**src/rtl/ahb3lite_pkg.sv**
```systemverilog
// ahb3lite_pkg: shared AHB3-Lite encodings plus the memory-loader state type
package ahb3lite_pkg;
  localparam logic [1:0] HTRANS_IDLE   = 2'b00;
  localparam logic [1:0] HTRANS_BUSY   = 2'b01;
  localparam logic [1:0] HTRANS_NONSEQ = 2'b10;
  localparam logic [1:0] HTRANS_SEQ    = 2'b11;
  localparam logic [2:0] HSIZE_BYTE   = 3'b000;
  localparam logic [2:0] HSIZE_HWORD  = 3'b001;
  localparam logic [2:0] HSIZE_WORD   = 3'b010;
  localparam logic [2:0] HSIZE_DWORD  = 3'b011;
  localparam logic [2:0] HSIZE_4WLINE = 3'b100;
  localparam logic [2:0] HBURST_SINGLE = 3'b000;
  localparam logic [2:0] HBURST_INCR   = 3'b001;
  localparam logic HRESP_OKAY  = 1'b0;
  localparam logic HRESP_ERROR = 1'b1;
  localparam logic [3:0] HPROT_DATA_PRIV = 4'b0011;
  localparam int AHB_1K_BOUNDARY_BITS = 10;
  typedef enum logic [1:0] {IDLE, XFER, LAST, FIN} loader_state_t;
  function automatic logic [2:0] hsize_of(input int data_bits);
    return 3'($clog2(data_bits / 8));
  endfunction
endpackage

```
**src/rtl/ahb3lite_mem_loader.sv**
```systemverilog
// ahb3lite_mem_loader: writes a valid/ready stream to consecutive words as one AHB3-Lite INCR burst; AHB3LITE_LOADER_CHECKSUM_EN adds csum_o
module ahb3lite_mem_loader
  import ahb3lite_pkg::*;
#(
  parameter int HADDR_SIZE = 32,
  parameter int HDATA_SIZE = 32,
  parameter int LEN_SIZE   = 16
) (
  input  logic                  HRESETn,
  input  logic                  HCLK,
  input  logic                  start_i,
  input  logic [HADDR_SIZE-1:0] base_i,
  input  logic [LEN_SIZE-1:0]   len_i,
  output logic                  busy_o,
  output logic                  done_o,
  output logic                  err_o,
  input  logic                  s_valid_i,
  input  logic [HDATA_SIZE-1:0] s_data_i,
  output logic                  s_ready_o,
  output logic [HADDR_SIZE-1:0] HADDR,
  output logic [HDATA_SIZE-1:0] HWDATA,
  output logic                  HWRITE,
  output logic [2:0]            HSIZE,
  output logic [2:0]            HBURST,
  output logic [3:0]            HPROT,
  output logic [1:0]            HTRANS,
  output logic                  HMASTLOCK,
  input  logic                  HREADY,
  input  logic                  HRESP
`ifdef AHB3LITE_LOADER_CHECKSUM_EN
  ,
  output logic [HDATA_SIZE-1:0] csum_o
`endif
);
  localparam int BE_SIZE = HDATA_SIZE / 8;
  localparam logic [HADDR_SIZE-1:0] ADDR_INC   = HADDR_SIZE'(BE_SIZE);
  localparam logic [HADDR_SIZE-1:0] ALIGN_MASK = ~(HADDR_SIZE'(BE_SIZE - 1));
  loader_state_t         state;
  logic [HADDR_SIZE-1:0] addr_q;
  logic [LEN_SIZE-1:0]   rem_q;
  logic [HDATA_SIZE-1:0] wdata_q;
  logic                  beat_q;
  logic                  pop;
  logic                  err_hit;
  logic                  restart;
  assign s_ready_o = (state == XFER) & HREADY & (rem_q != '0);
  assign pop       = s_valid_i & s_ready_o;
  assign err_hit   = ((state == XFER) | (state == LAST)) & (HRESP == HRESP_ERROR) & ~HREADY;
  assign restart   = ~beat_q | (addr_q[AHB_1K_BOUNDARY_BITS-1:0] == '0);
  assign HWRITE    = 1'b1;
  assign HSIZE     = hsize_of(HDATA_SIZE);
  assign HBURST    = HBURST_INCR;
  assign HPROT     = HPROT_DATA_PRIV;
  assign HMASTLOCK = 1'b0;
  // burst FSM: address phase generation, data phase register and completion pulses
  always_ff @(posedge HCLK or negedge HRESETn) begin
    if (!HRESETn) begin
      state   <= IDLE;
      addr_q  <= '0;
      rem_q   <= '0;
      wdata_q <= '0;
      beat_q  <= 1'b0;
      HADDR   <= '0;
      HWDATA  <= '0;
      HTRANS  <= HTRANS_IDLE;
      busy_o  <= 1'b0;
      done_o  <= 1'b0;
      err_o   <= 1'b0;
    end else begin
      done_o <= 1'b0;
      err_o  <= 1'b0;
      if (HREADY && HTRANS[1]) HWDATA <= wdata_q;
      if (state == IDLE) begin
        if (start_i) begin
          addr_q <= base_i & ALIGN_MASK;
          rem_q  <= len_i;
          beat_q <= 1'b0;
          busy_o <= 1'b1;
          done_o <= (len_i == '0);
          state  <= (len_i == '0) ? FIN : XFER;
        end
      end else if (err_hit) begin
        HTRANS <= HTRANS_IDLE;
        done_o <= 1'b1;
        err_o  <= 1'b1;
        state  <= FIN;
      end else if (state == XFER && HREADY) begin
        if (pop) begin
          HADDR   <= addr_q;
          HTRANS  <= restart ? HTRANS_NONSEQ : HTRANS_SEQ;
          wdata_q <= s_data_i;
          addr_q  <= addr_q + ADDR_INC;
          rem_q   <= rem_q - 1'b1;
          beat_q  <= 1'b1;
          if (rem_q == LEN_SIZE'(1)) state <= LAST;
        end else if (beat_q) begin
          HTRANS <= HTRANS_BUSY;
          HADDR  <= addr_q;
        end else begin
          HTRANS <= HTRANS_IDLE;
        end
      end else if (state == LAST && HREADY) begin
        HTRANS <= HTRANS_IDLE;
        if (HTRANS == HTRANS_IDLE) begin
          done_o <= 1'b1;
          state  <= FIN;
        end
      end else if (state == FIN) begin
        busy_o <= 1'b0;
        state  <= IDLE;
      end
    end
  end
`ifdef AHB3LITE_LOADER_CHECKSUM_EN
  // running sum of every popped word, restarted by each accepted transfer
  always_ff @(posedge HCLK or negedge HRESETn) begin
    if (!HRESETn) csum_o <= '0;
    else if (state == IDLE && start_i) csum_o <= '0;
    else if (pop) csum_o <= csum_o + s_data_i;
  end
`endif
endmodule

```
**config.mk**
```make
export PLATFORM = ihp-sg13g2
export DESIGN_NAME = ahb3lite_mem_loader
export DESIGN_NICKNAME = d
export VERILOG_FILES = /design/src/rtl/ahb3lite_pkg.sv /design/src/rtl/ahb3lite_mem_loader.sv
export SDC_FILE = /design/constraint.sdc
export NUM_CORES = 1
export LEC_CHECK = 0
export BUFFER_PORTS_ARGS = -buffer_cell sg13g2_buf_2
export CAP_MARGIN = 20
export CORE_MARGIN = 18
export CORE_UTILIZATION = 56
export CTS_BUF_LIST = sg13g2_buf_8
export DETAILED_ROUTE_END_ITERATION = 12
export PLACE_DENSITY = 0.85
export SLEW_MARGIN = 20
export SYNTH_ARGS = -nofsm -noshare
export SYNTH_HDL_FRONTEND = slang
export SYNTH_SLANG_ARGS = --single-unit
```
**constraint.sdc**
```tcl
create_clock -name HCLK -period 1.7 [get_ports HCLK]
set_input_delay 0.085 -clock HCLK [delete_from_list [all_inputs] [get_ports HCLK]]
set_output_delay 0.085 -clock HCLK [all_outputs]
set_load 0.02 [all_outputs]
```
# After elaboration in Yosys (flattened, before gate mapping)
# Cells that the tools add are included.
[classes] add_sub_neg=2 mul=0 div=0 magnitude_cmp=0 eq_ne=11 shifts=0 muxes=47 n_bitwise=11 reduce_logical=20
[ops] operator="$mux W32" count=7
[ops] operator="$mux W16" count=5
[ops] operator="$add A32 B3 Y32 const B" count=1
[ops] operator="$mux W2" count=14
[ops] operator="$mux W1" count=21
[ops] operator="$eq A16 B1 Y1 const B" count=1
[ops] operator="$logic_not A16 Y1" count=1
[ops] operator="$reduce_bool A16 Y1" count=1
[ops] operator="$sub A16 B1 Y16 const B" count=1
[ops] operator="$reduce_and A4 Y1" count=3
[ops] operator="$logic_not A10 Y1" count=1
[ops] operator="$reduce_and A5 Y1" count=2
[ops] operator="$reduce_bool A2 Y1" count=4
[ops] operator="$ne A2 B2 Y1 const B" count=3
[ops] operator="$and A1 B1 Y1" count=5
[ops] operator="$ne A5 B4 Y1 const B" count=1
[ops] operator="$reduce_bool A5 Y1" count=1
[ops] operator="$eq A2 B2 Y1 const B" count=2
[ops] operator="$logic_not A2 Y1" count=2
[ops] operator="$ne A4 B3 Y1 const B" count=1
[ops] operator="$ne A4 B4 Y1 const B" count=1
[ops] operator="$not A1 Y1" count=4
[ops] operator="$logic_and A1 B1 Y1" count=3
[ops] operator="$reduce_bool A3 Y1" count=1
[ops] operator="other kinds (4)" count=5
[totals] ff_bits=152 latchBits=0 ramBits=0 mem_bits_ro=0 input_bits=86 out_inout_bits=82 mem_count=0

# Depth between registers and ports, before layout
# Gate-level depths: netlist (run 1).
[logic_depth] depth_word=8 mapped_depth=10

# Worst setup path before layout (run 1)
# No wires, ideal clock.
[synth_timing] path_kind="register to register" start="register addr_q[14]" end="register addr_q[30]" t_arrival_ns=1.231 required_time_ns=1.571 slack_ns=0.340 path_stages_with_launch=8 synth_period_minus_slack_ns=1.360 cell_sequence="dfrbpq_1 -> and4_2 -> nand4_1 -> a21o_1 -> buf_4 -> nor4_2 -> mux2_1 -> nor3_1"
[synth_between] elab_chain_cells=5
[synth_rtl] element="from (decl)" line="ahb3lite_mem_loader.sv:39" text="logic [HADDR_SIZE-1:0] addr_q;"
[synth_rtl] element="from (signal assigned)" line="ahb3lite_mem_loader.sv:75" text="addr_q <= base_i & ALIGN_MASK;"
[synth_rtl] element="from (signal assigned)" line="ahb3lite_mem_loader.sv:92" text="addr_q <= addr_q + ADDR_INC;"
[synth_rtl] element="$add A32 B3 Y32" line="ahb3lite_mem_loader.sv:92"
[synth_rtl] element="$mux W32" line="ahb3lite_mem_loader.sv:88" text="if (pop) begin"
[synth_rtl] element="$mux W32" line="ahb3lite_mem_loader.sv:87" text="end else if (state == XFER && HREADY) begin"
[synth_rtl] element="$mux W32" line="ahb3lite_mem_loader.sv:82" text="end else if (err_hit) begin"
[synth_rtl] element="$mux W32" line="ahb3lite_mem_loader.sv:73" text="if (state == IDLE) begin"
# Every way passes these cells. The select of a mux whose other input is x is not followed.
# A chain may end at the register's enable or synchronous reset.

# Final worst setup path (run 1)
[layout_timing] start="register addr_q[15]" end="register addr_q[30]"
# The elaborated chain is that of the path after synthesis.

==> results of run 1 <==
==> cell type report <==
class	count	area share (%)
clock buffers	49	7.09
clock inverters	12	0.401
inverters	31	1.04
multi-input cells	410	28.3
flip-flops and latches	148	44.5
tie cells	14	0.623
repair buffers	295	18.0
==> cell families (layout without fill, tap and decap cells) <==
family                    count (synthesis)  after routing
AOI/OAI and AO/OA                       114            114
xor gates and xnor gates                  1              1
other                                     2             14
DFF                                     148            148
and+or+nand+nor                         209            209
muxes                                    86             86
buffers and inverters                    87            387
==> cells in the final DEF, fill, tap and decap left out, types with 3 or more instances in the layout <==
master	n
or2_1	6
nand3_1	13
buf_2	157
inv_1	43
and2_1	8
nand2_1	46
tiehi	5
nand2b_1	4
nor4_1	19
a221oi_1	11
nor3_1	33
dfrbpq_1	148
a22oi_1	9
buf_1	81
a21o_1	9
nor4_2	5
and3_1	6
tielo	9
dlygate4sd3_1	56
nand4_1	7
mux2_1	86
a21oi_1	29
and4_1	3
nor2_1	49
buf_8	49
o21ai_1	56
==> stage by stage <==
step	hold slack (ps)	power, mW	util, %	instance area, um^2	instances
finish	16.1	15.0	73.6	16300	959
global route	-3.21	15.6	73.6	16300	959
CTS	0.0511	14.9	73.2	16200	954
detailed placement	265	11.4	63.9	14100	841
global placement	261	11.2	63.8	14100	840
floorplan	182	10.2	-	12800	659
==> worst min-delay path, stage by stage <==
cell and delay [ps]:
buf_2 70, nor2_1 80, nor3_1 50
==> power by group <==
group	switching, mW	total [mW]	internal, mW
Sequential	0.795	7.78	6.99
Clock	1.18	3.31	2.13
Combinational	2.12	3.88	1.76
Total	4.09	15.0	10.9
==> Yosys cell counts (4+ instances only) <==
library cell / count
buf_2: 13
and3_1: 6
and2_1: 8
nand4_1: 7
buf_8: 8
or2_1: 6
a221oi_1: 11
nor3_1: 33
a21oi_1: 29
nor4_2: 4
a22oi_1: 9
nand3_1: 13
o21ai_1: 56
inv_1: 31
nor2_1: 49
dfrbpq_1: 148
a21o_1: 9
buf_1: 29
mux2_1: 86
nand2_1: 46
nor4_1: 20
nand2b_1: 4
==> routing by layer <==
layer / vias to the layer above / track usage [%] / wire [um]
Metal5: - / 0 / 75
Metal2: 2951 / 30.8 / 16000
Metal4: 15 / 0.438 / 1770
Metal1: 2993 / - / -
Metal3: 287 / 17.1 / 13200
==> sequential cells by signal, summed over array words and instances, names as in the netlist <==
register	cells
state	2
wdata_q	32
busy_o	1
beat_q	1
done_o	1
HTRANS	2
HADDR	30
err_o	1
rem_q	16
HWDATA	32
addr_q	30
==> path summary, 6_finish.rpt <==
| path | start | endpoint | slack, ps |
|---|---|---|---|
| setup / recovery | addr_q[15] | addr_q[30] | 100 |
| hold / removal | base_i[23] | addr_q[23] | 20 |
| setup reg to reg | addr_q[15] | addr_q[30] | 100 |
| hold reg to reg | HADDR[5] | HADDR[5] | 290 |
| max in group asynchronous | HRESETn | HADDR[20] | 1060 |
| min in group asynchronous | HRESETn | HADDR[27] | 80 |
==> timing repair <==
| action | 4_1_cts | 5_1_grt |
|---|---|---|
| endpoints found under the hold margin | 52 | 4 |
| setup buffers | 0 | 1 |
| hold buffers | 52 | 4 |
| gates resized for setup | 0 | 1 |
| endpoints found under the setup margin | 0 | 5 |
==> impl_metrics.py, run 1 <==
metrics = {
    "timing": {
        "drv_fanout": 1,
        "finalMaxSlewViolations": 0,
        "fin_crit_ps": 1600,
        "rsz0062_at_grt": "no",
        "setup_slack_ps": 95.6,
        "period_share_pct": 94.4,
        "tightest_slew_ps": 305,
        "maxSlewHeadroom_pct": 87.8,
        "clock_skew_ps": 10.9,
        "fmax_mhz": 623,
        "hold_violations": 0,
        "tns_ps": 0,
        "setup_viol": 0,
    },
    "floorplan": {
        "core_area_mm2": 0.0221,
        "rows": 39,
        "tapCellCount": 0,
        "io_pins": 168,
        "die_area_mm2": 0.0349,
        "dieWidth_um": 187,
        "initial_utilization_pct": 57.5,
        "fp.dieH_um": 187,
    },
    "setup_path": {
        "cp_top_family": "simple AND/OR/NAND/NOR gates",
        "crit_slowest_cell": "nand4_1",
        "required_ps": 1870,
        "arrival_ps": 1780,
        "reg2reg_depth": 6,
        "slowest_delay_ps": 250,
        "critical_path.startpoint_type": "register",
        "cp.depth": 6,
        "path_cells": "and4_2 -> nand4_1 -> a21o_1 -> nor4_2 -> mux2_1 -> nor3_1",
        "worst-path-max-fanout": 5,
        "crit_buf_inv": 0,
        "crit_type": "register to register",
        "cp-end-kind": "register",
    },
    "clock_network": {
        "numCtsBuffers": 49,
        "cts_buffer_depth": 3,
        "cts_root_buffer": "buf_8",
        "cts_sinks": 148,
        "cts_tree": "built",
        "clock_latency_ps": 310,
        "htree_levels": 5,
        "cts.clk_slew.worst_paths_ps": 30,
    },
    "finish": {
        "num_antenna_cells": 0,
        "final_nets": 1035,
        "area_growth_pct": 28.0,
        "multiInputGateArea_mm2": 0.00461,
        "drive_above_1_share_pct": 22.8,
        "seq_area_mm2": 0.00725,
        "fill_cells": 862,
    },
    "run_status": {
        "status": "complete, but fails checks",
        "violations": "fanout limit",
    },
    "placed_design": {
        "dpl_worst_slack_ps": 128,
        "placement.io_buffers": 151,
        "routabilityCongestion": 0.536,
        "dp_hpwl_mm": 21.1,
    },
    "global_routing": {
        "grt_max_degree": 17,
        "antenna_found_initial": 0,
        "grt_overflow": 0,
        "grt_util_all_layers_pct": 11.7,
        "grt_pass1_vias": 6252,
        "grt_pass1_wl_mm": 45.8,
    },
    "worst_hold_path": {
        "hold_depth": 3,
        "hp-class": "input pin to register",
    },
    "detailed_routing": {
        "via_per_inst": 6.51,
        "wl_per_cell_um": 32.3,
        "vias": 6246,
        "first_iter_violations": 429,
        "dr.pass1.iters": 5,
        "wl_mm": 31.0,
        "drc_errors": 0,
        "ant_nets": 0,
    },
    "yosys": {
        "yosysTopAreaCellShare_pct": 56.9,
        "synth_compound_area_share_pct": 8.97,
        "synth_ff_type": "dfrbpq_1",
        "synth_seq_cells": 148,
        "synthMuxAreaShare_pct": 12.3,
        "syn_avg_cell_area_um2": 19.7,
        "ys_types": 35,
        "yosys.area_share.simple_pct": 14.8,
        "yosysWarnings": 1,
        "synth_cells": 647,
        "ys_seq_area_share_pct": 56.9,
        "yosys-top-cells-area": "dfrbpq_1, mux2_1, o21ai_1",
        "syn_area_mm2": 0.0127,
        "synth_comb_area_leader": "simple AND/OR/NAND/NOR gates",
        "synth_xor_area_share_pct": 0.114,
        "yosysTopAreaCell": "dfrbpq_1",
    },
    "power": {
        "p_leak_nw": 516,
        "powerDensity_mw_per_mm2": 919,
        "vdd_ir_drop_max_mv": 8.69,
    },
    "flow_run": {
        "drv_cap": 0,
    },
}
(Power assumes the default switching activity.)
==> inputs of run 2 (changes only) <==
- CORE_UTILIZATION: 56 -> 55
- CTS_BUF_LIST: sg13g2_buf_8 -> not set
- PLACE_DENSITY: 0.85 -> 0.83
==> run 2 against run 1 <==
The run still ends with fanout limit unresolved. Clock skew grew 2.4 ps. Sequential share of layout area decreased by 2.0 points. Via count is essentially flat. Register-to-register slack gained 30 ps. Fmax rose by 1.7%. Final area grew 4.7%. Combinational power about the same. Sequential power about the same. Critical endpoint unchanged.
==> impl_metrics.py, run 2 (same netlist as run 1, synthesis figures left out) <==
metrics = {
    "power": {
        "power_switching_mw": 4.19,
        "vdd_ir_drop_max_mv": 15.8,
        "powerDensity_mw_per_mm2": 925,
        "p_sw_share_pct": 26.5,
        "p_leak_nw": 537,
        "fin_total_pwr_mw": 15.8,
        "seq_power_share_pct": 49.3,
        "pwr-share-comb_pct": 24.7,
        "power_frac_clock_pct": 26.0,
        "intPower_mw": 11.6,
    },
    "clock_network": {
        "numCtsBuffers": 49,
        "clock_latency_ps": 370,
        "cts_tree": "built",
        "htree_levels": 5,
        "cts_root_buffer": "buf_8",
        "cts.clk_slew.worst_paths_ps": 30,
        "cts_sinks": 148,
        "cts_buffer_depth": 3,
    },
    "run_status": {
        "status": "complete, but fails checks",
        "violations": "fanout limit",
    },
    "finish": {
        "layout_commonest_cell": "buf_2",
        "multiInputGateArea_mm2": 0.00461,
        "drive_above_1_share_pct": 22.6,
        "largestRegisters": "HWDATA (32), wdata_q (32)",
        "final_nets": 1063,
        "fill_cells": 887,
        "final_cell_mix": "buf_2, dfrbpq_1, mux2_1, buf_1, dlygate4sd3_1",
        "seq_area_mm2": 0.00725,
        "area_growth_pct": 34.0,
        "final_area_mm2": 0.0171,
        "num_antenna_cells": 0,
        "utilization_pct": 74.4,
    },
    "timing": {
        "tightest_slew_ps": 288,
        "finalMaxSlewViolations": 0,
        "fin_crit_ps": 1580,
        "fmax_mhz": 634,
        "drv_fanout": 1,
        "hold_violations": 0,
        "maxSlewHeadroom_pct": 88.5,
        "setup_viol": 0,
        "clock_skew_ps": 13.3,
        "period_share_pct": 92.8,
        "hold_ws_ps": 54.6,
    },
    "setup_path": {
        "required_ps": 1930,
        "r2r_start": "addr_q[14]",
        "crit_type": "register to register",
        "critical_path.startpoint_type": "register",
        "arrival_ps": 1810,
        "worst-path-max-fanout": 6,
        "cp-end-kind": "register",
        "crit_start": "addr_q[14]",
    },
    "global_routing": {
        "grt_overflow": 0,
        "grt_pass1_wl_mm": 47.9,
        "grt_pass1_vias": 6529,
        "grt_max_degree": 17,
        "grt_util_all_layers_pct": 11.8,
        "antenna_found_initial": 0,
    },
    "floorplan": {
        "initial_utilization_pct": 55.5,
        "io_pins": 168,
        "tapCellCount": 0,
        "die_area_mm2": 0.0354,
        "rows": 40,
        "core_area_mm2": 0.0229,
        "dieWidth_um": 188,
        "fp.dieH_um": 188,
    },
    "detailed_routing": {
        "drc_errors": 0,
        "vias": 6240,
        "wl_per_cell_um": 31.6,
        "first_iter_violations": 398,
        "dr.pass1.iters": 4,
        "ant_nets": 0,
        "via_per_inst": 6.32,
        "wl_mm": 31.2,
    },
    "flow_run": {
        "drv_cap": 0,
    },
    "placed_design": {
        "placed_cell_area_mm2": 0.0142,
        "dp_hpwl_mm": 21.3,
        "placement.io_buffers": 151,
        "routabilityCongestion": 0.552,
    },
    "worst_hold_path": {
        "worstHoldStart": "start_i",
        "hp-class": "input pin to register",
    },
}
[run 2: cell types whose count changed in the layout (fill, tap and decap cells not counted), sizes merged]
cell / previous run / this run
buf: 288 / 292
dlygate4sd3: 56 / 80
[run 2: path summary, 6_finish.rpt]
kind / end / slack (ps) / cells past startpoint
min reg2reg: HADDR[26] / 280 / 2
min in group asynchronous: addr_q[18] / 120 / 2
max: addr_q[30] / 120 / 6
min: addr_q[31] / 50 / 3
max reg2reg: addr_q[30] / 120 / 6
max in group asynchronous: HWDATA[1] / 1150 / 3
[run 2: cell type report]
| cell class | instances | share of cell area, % |
|---|---|---|
| timing repair buffer | 323 | 19.7 |
| multi-input combinational | 410 | 27.0 |
| tie | 14 | 0.595 |
| inverter | 31 | 0.989 |
| clock inverter | 12 | 0.383 |
| sequential | 148 | 42.5 |
| clock buffer | 49 | 8.81 |
[run 2: repair_timing]
| action | in CTS | in global routing |
|---|---|---|
| hold buffers | 80 | 0 |
| hold endpoints to repair | 80 | 0 |
| endpoints found under the setup margin | 0 | 36 |
| setup buffers | 0 | 2 |
| gates resized for setup | 0 | 4 |
[run 2: power by group through the flow]
stage	clock (mW)	sequential (mW)	combinational, mW
2_1_floorplan	0	7.93	2.24
3_3_place_gp	0	7.67	3.55
3_5_place_dp	0	7.77	3.67
4_1_cts	4.09	7.75	3.85
5_1_grt	4.30	7.91	4.25
6_report	4.11	7.78	3.89
[run 2: per-stage QoR]
stage	worst slack [ps]	std cells	setup TNS (ps)
6_report	123	987	0
5_1_grt	-3.23	987	-6.16
4_1_cts	86.1	985	0
3_5_place_dp	89.5	844	0
3_3_place_gp	141	844	0
2_1_floorplan	340	659	0
[run 2: per-layer routing]
metal | wire (um) | vias to the layer above | GRT usage, %
Metal5 | 0 | - | 0
Metal4 | 1480 | 0 | 0.729
Metal3 | 13000 | 209 | 17.2
Metal2 | 16700 | 2982 | 31.0
Metal1 | - | 3049 | -
[run 2: worst max-delay path: stages (launching register included)]
cell and delay (ps):
dfrbpq_1 230, and4_2 220, nand4_1 220, a21o_1 220, nor4_2 240, mux2_1 210, nor3_1 90
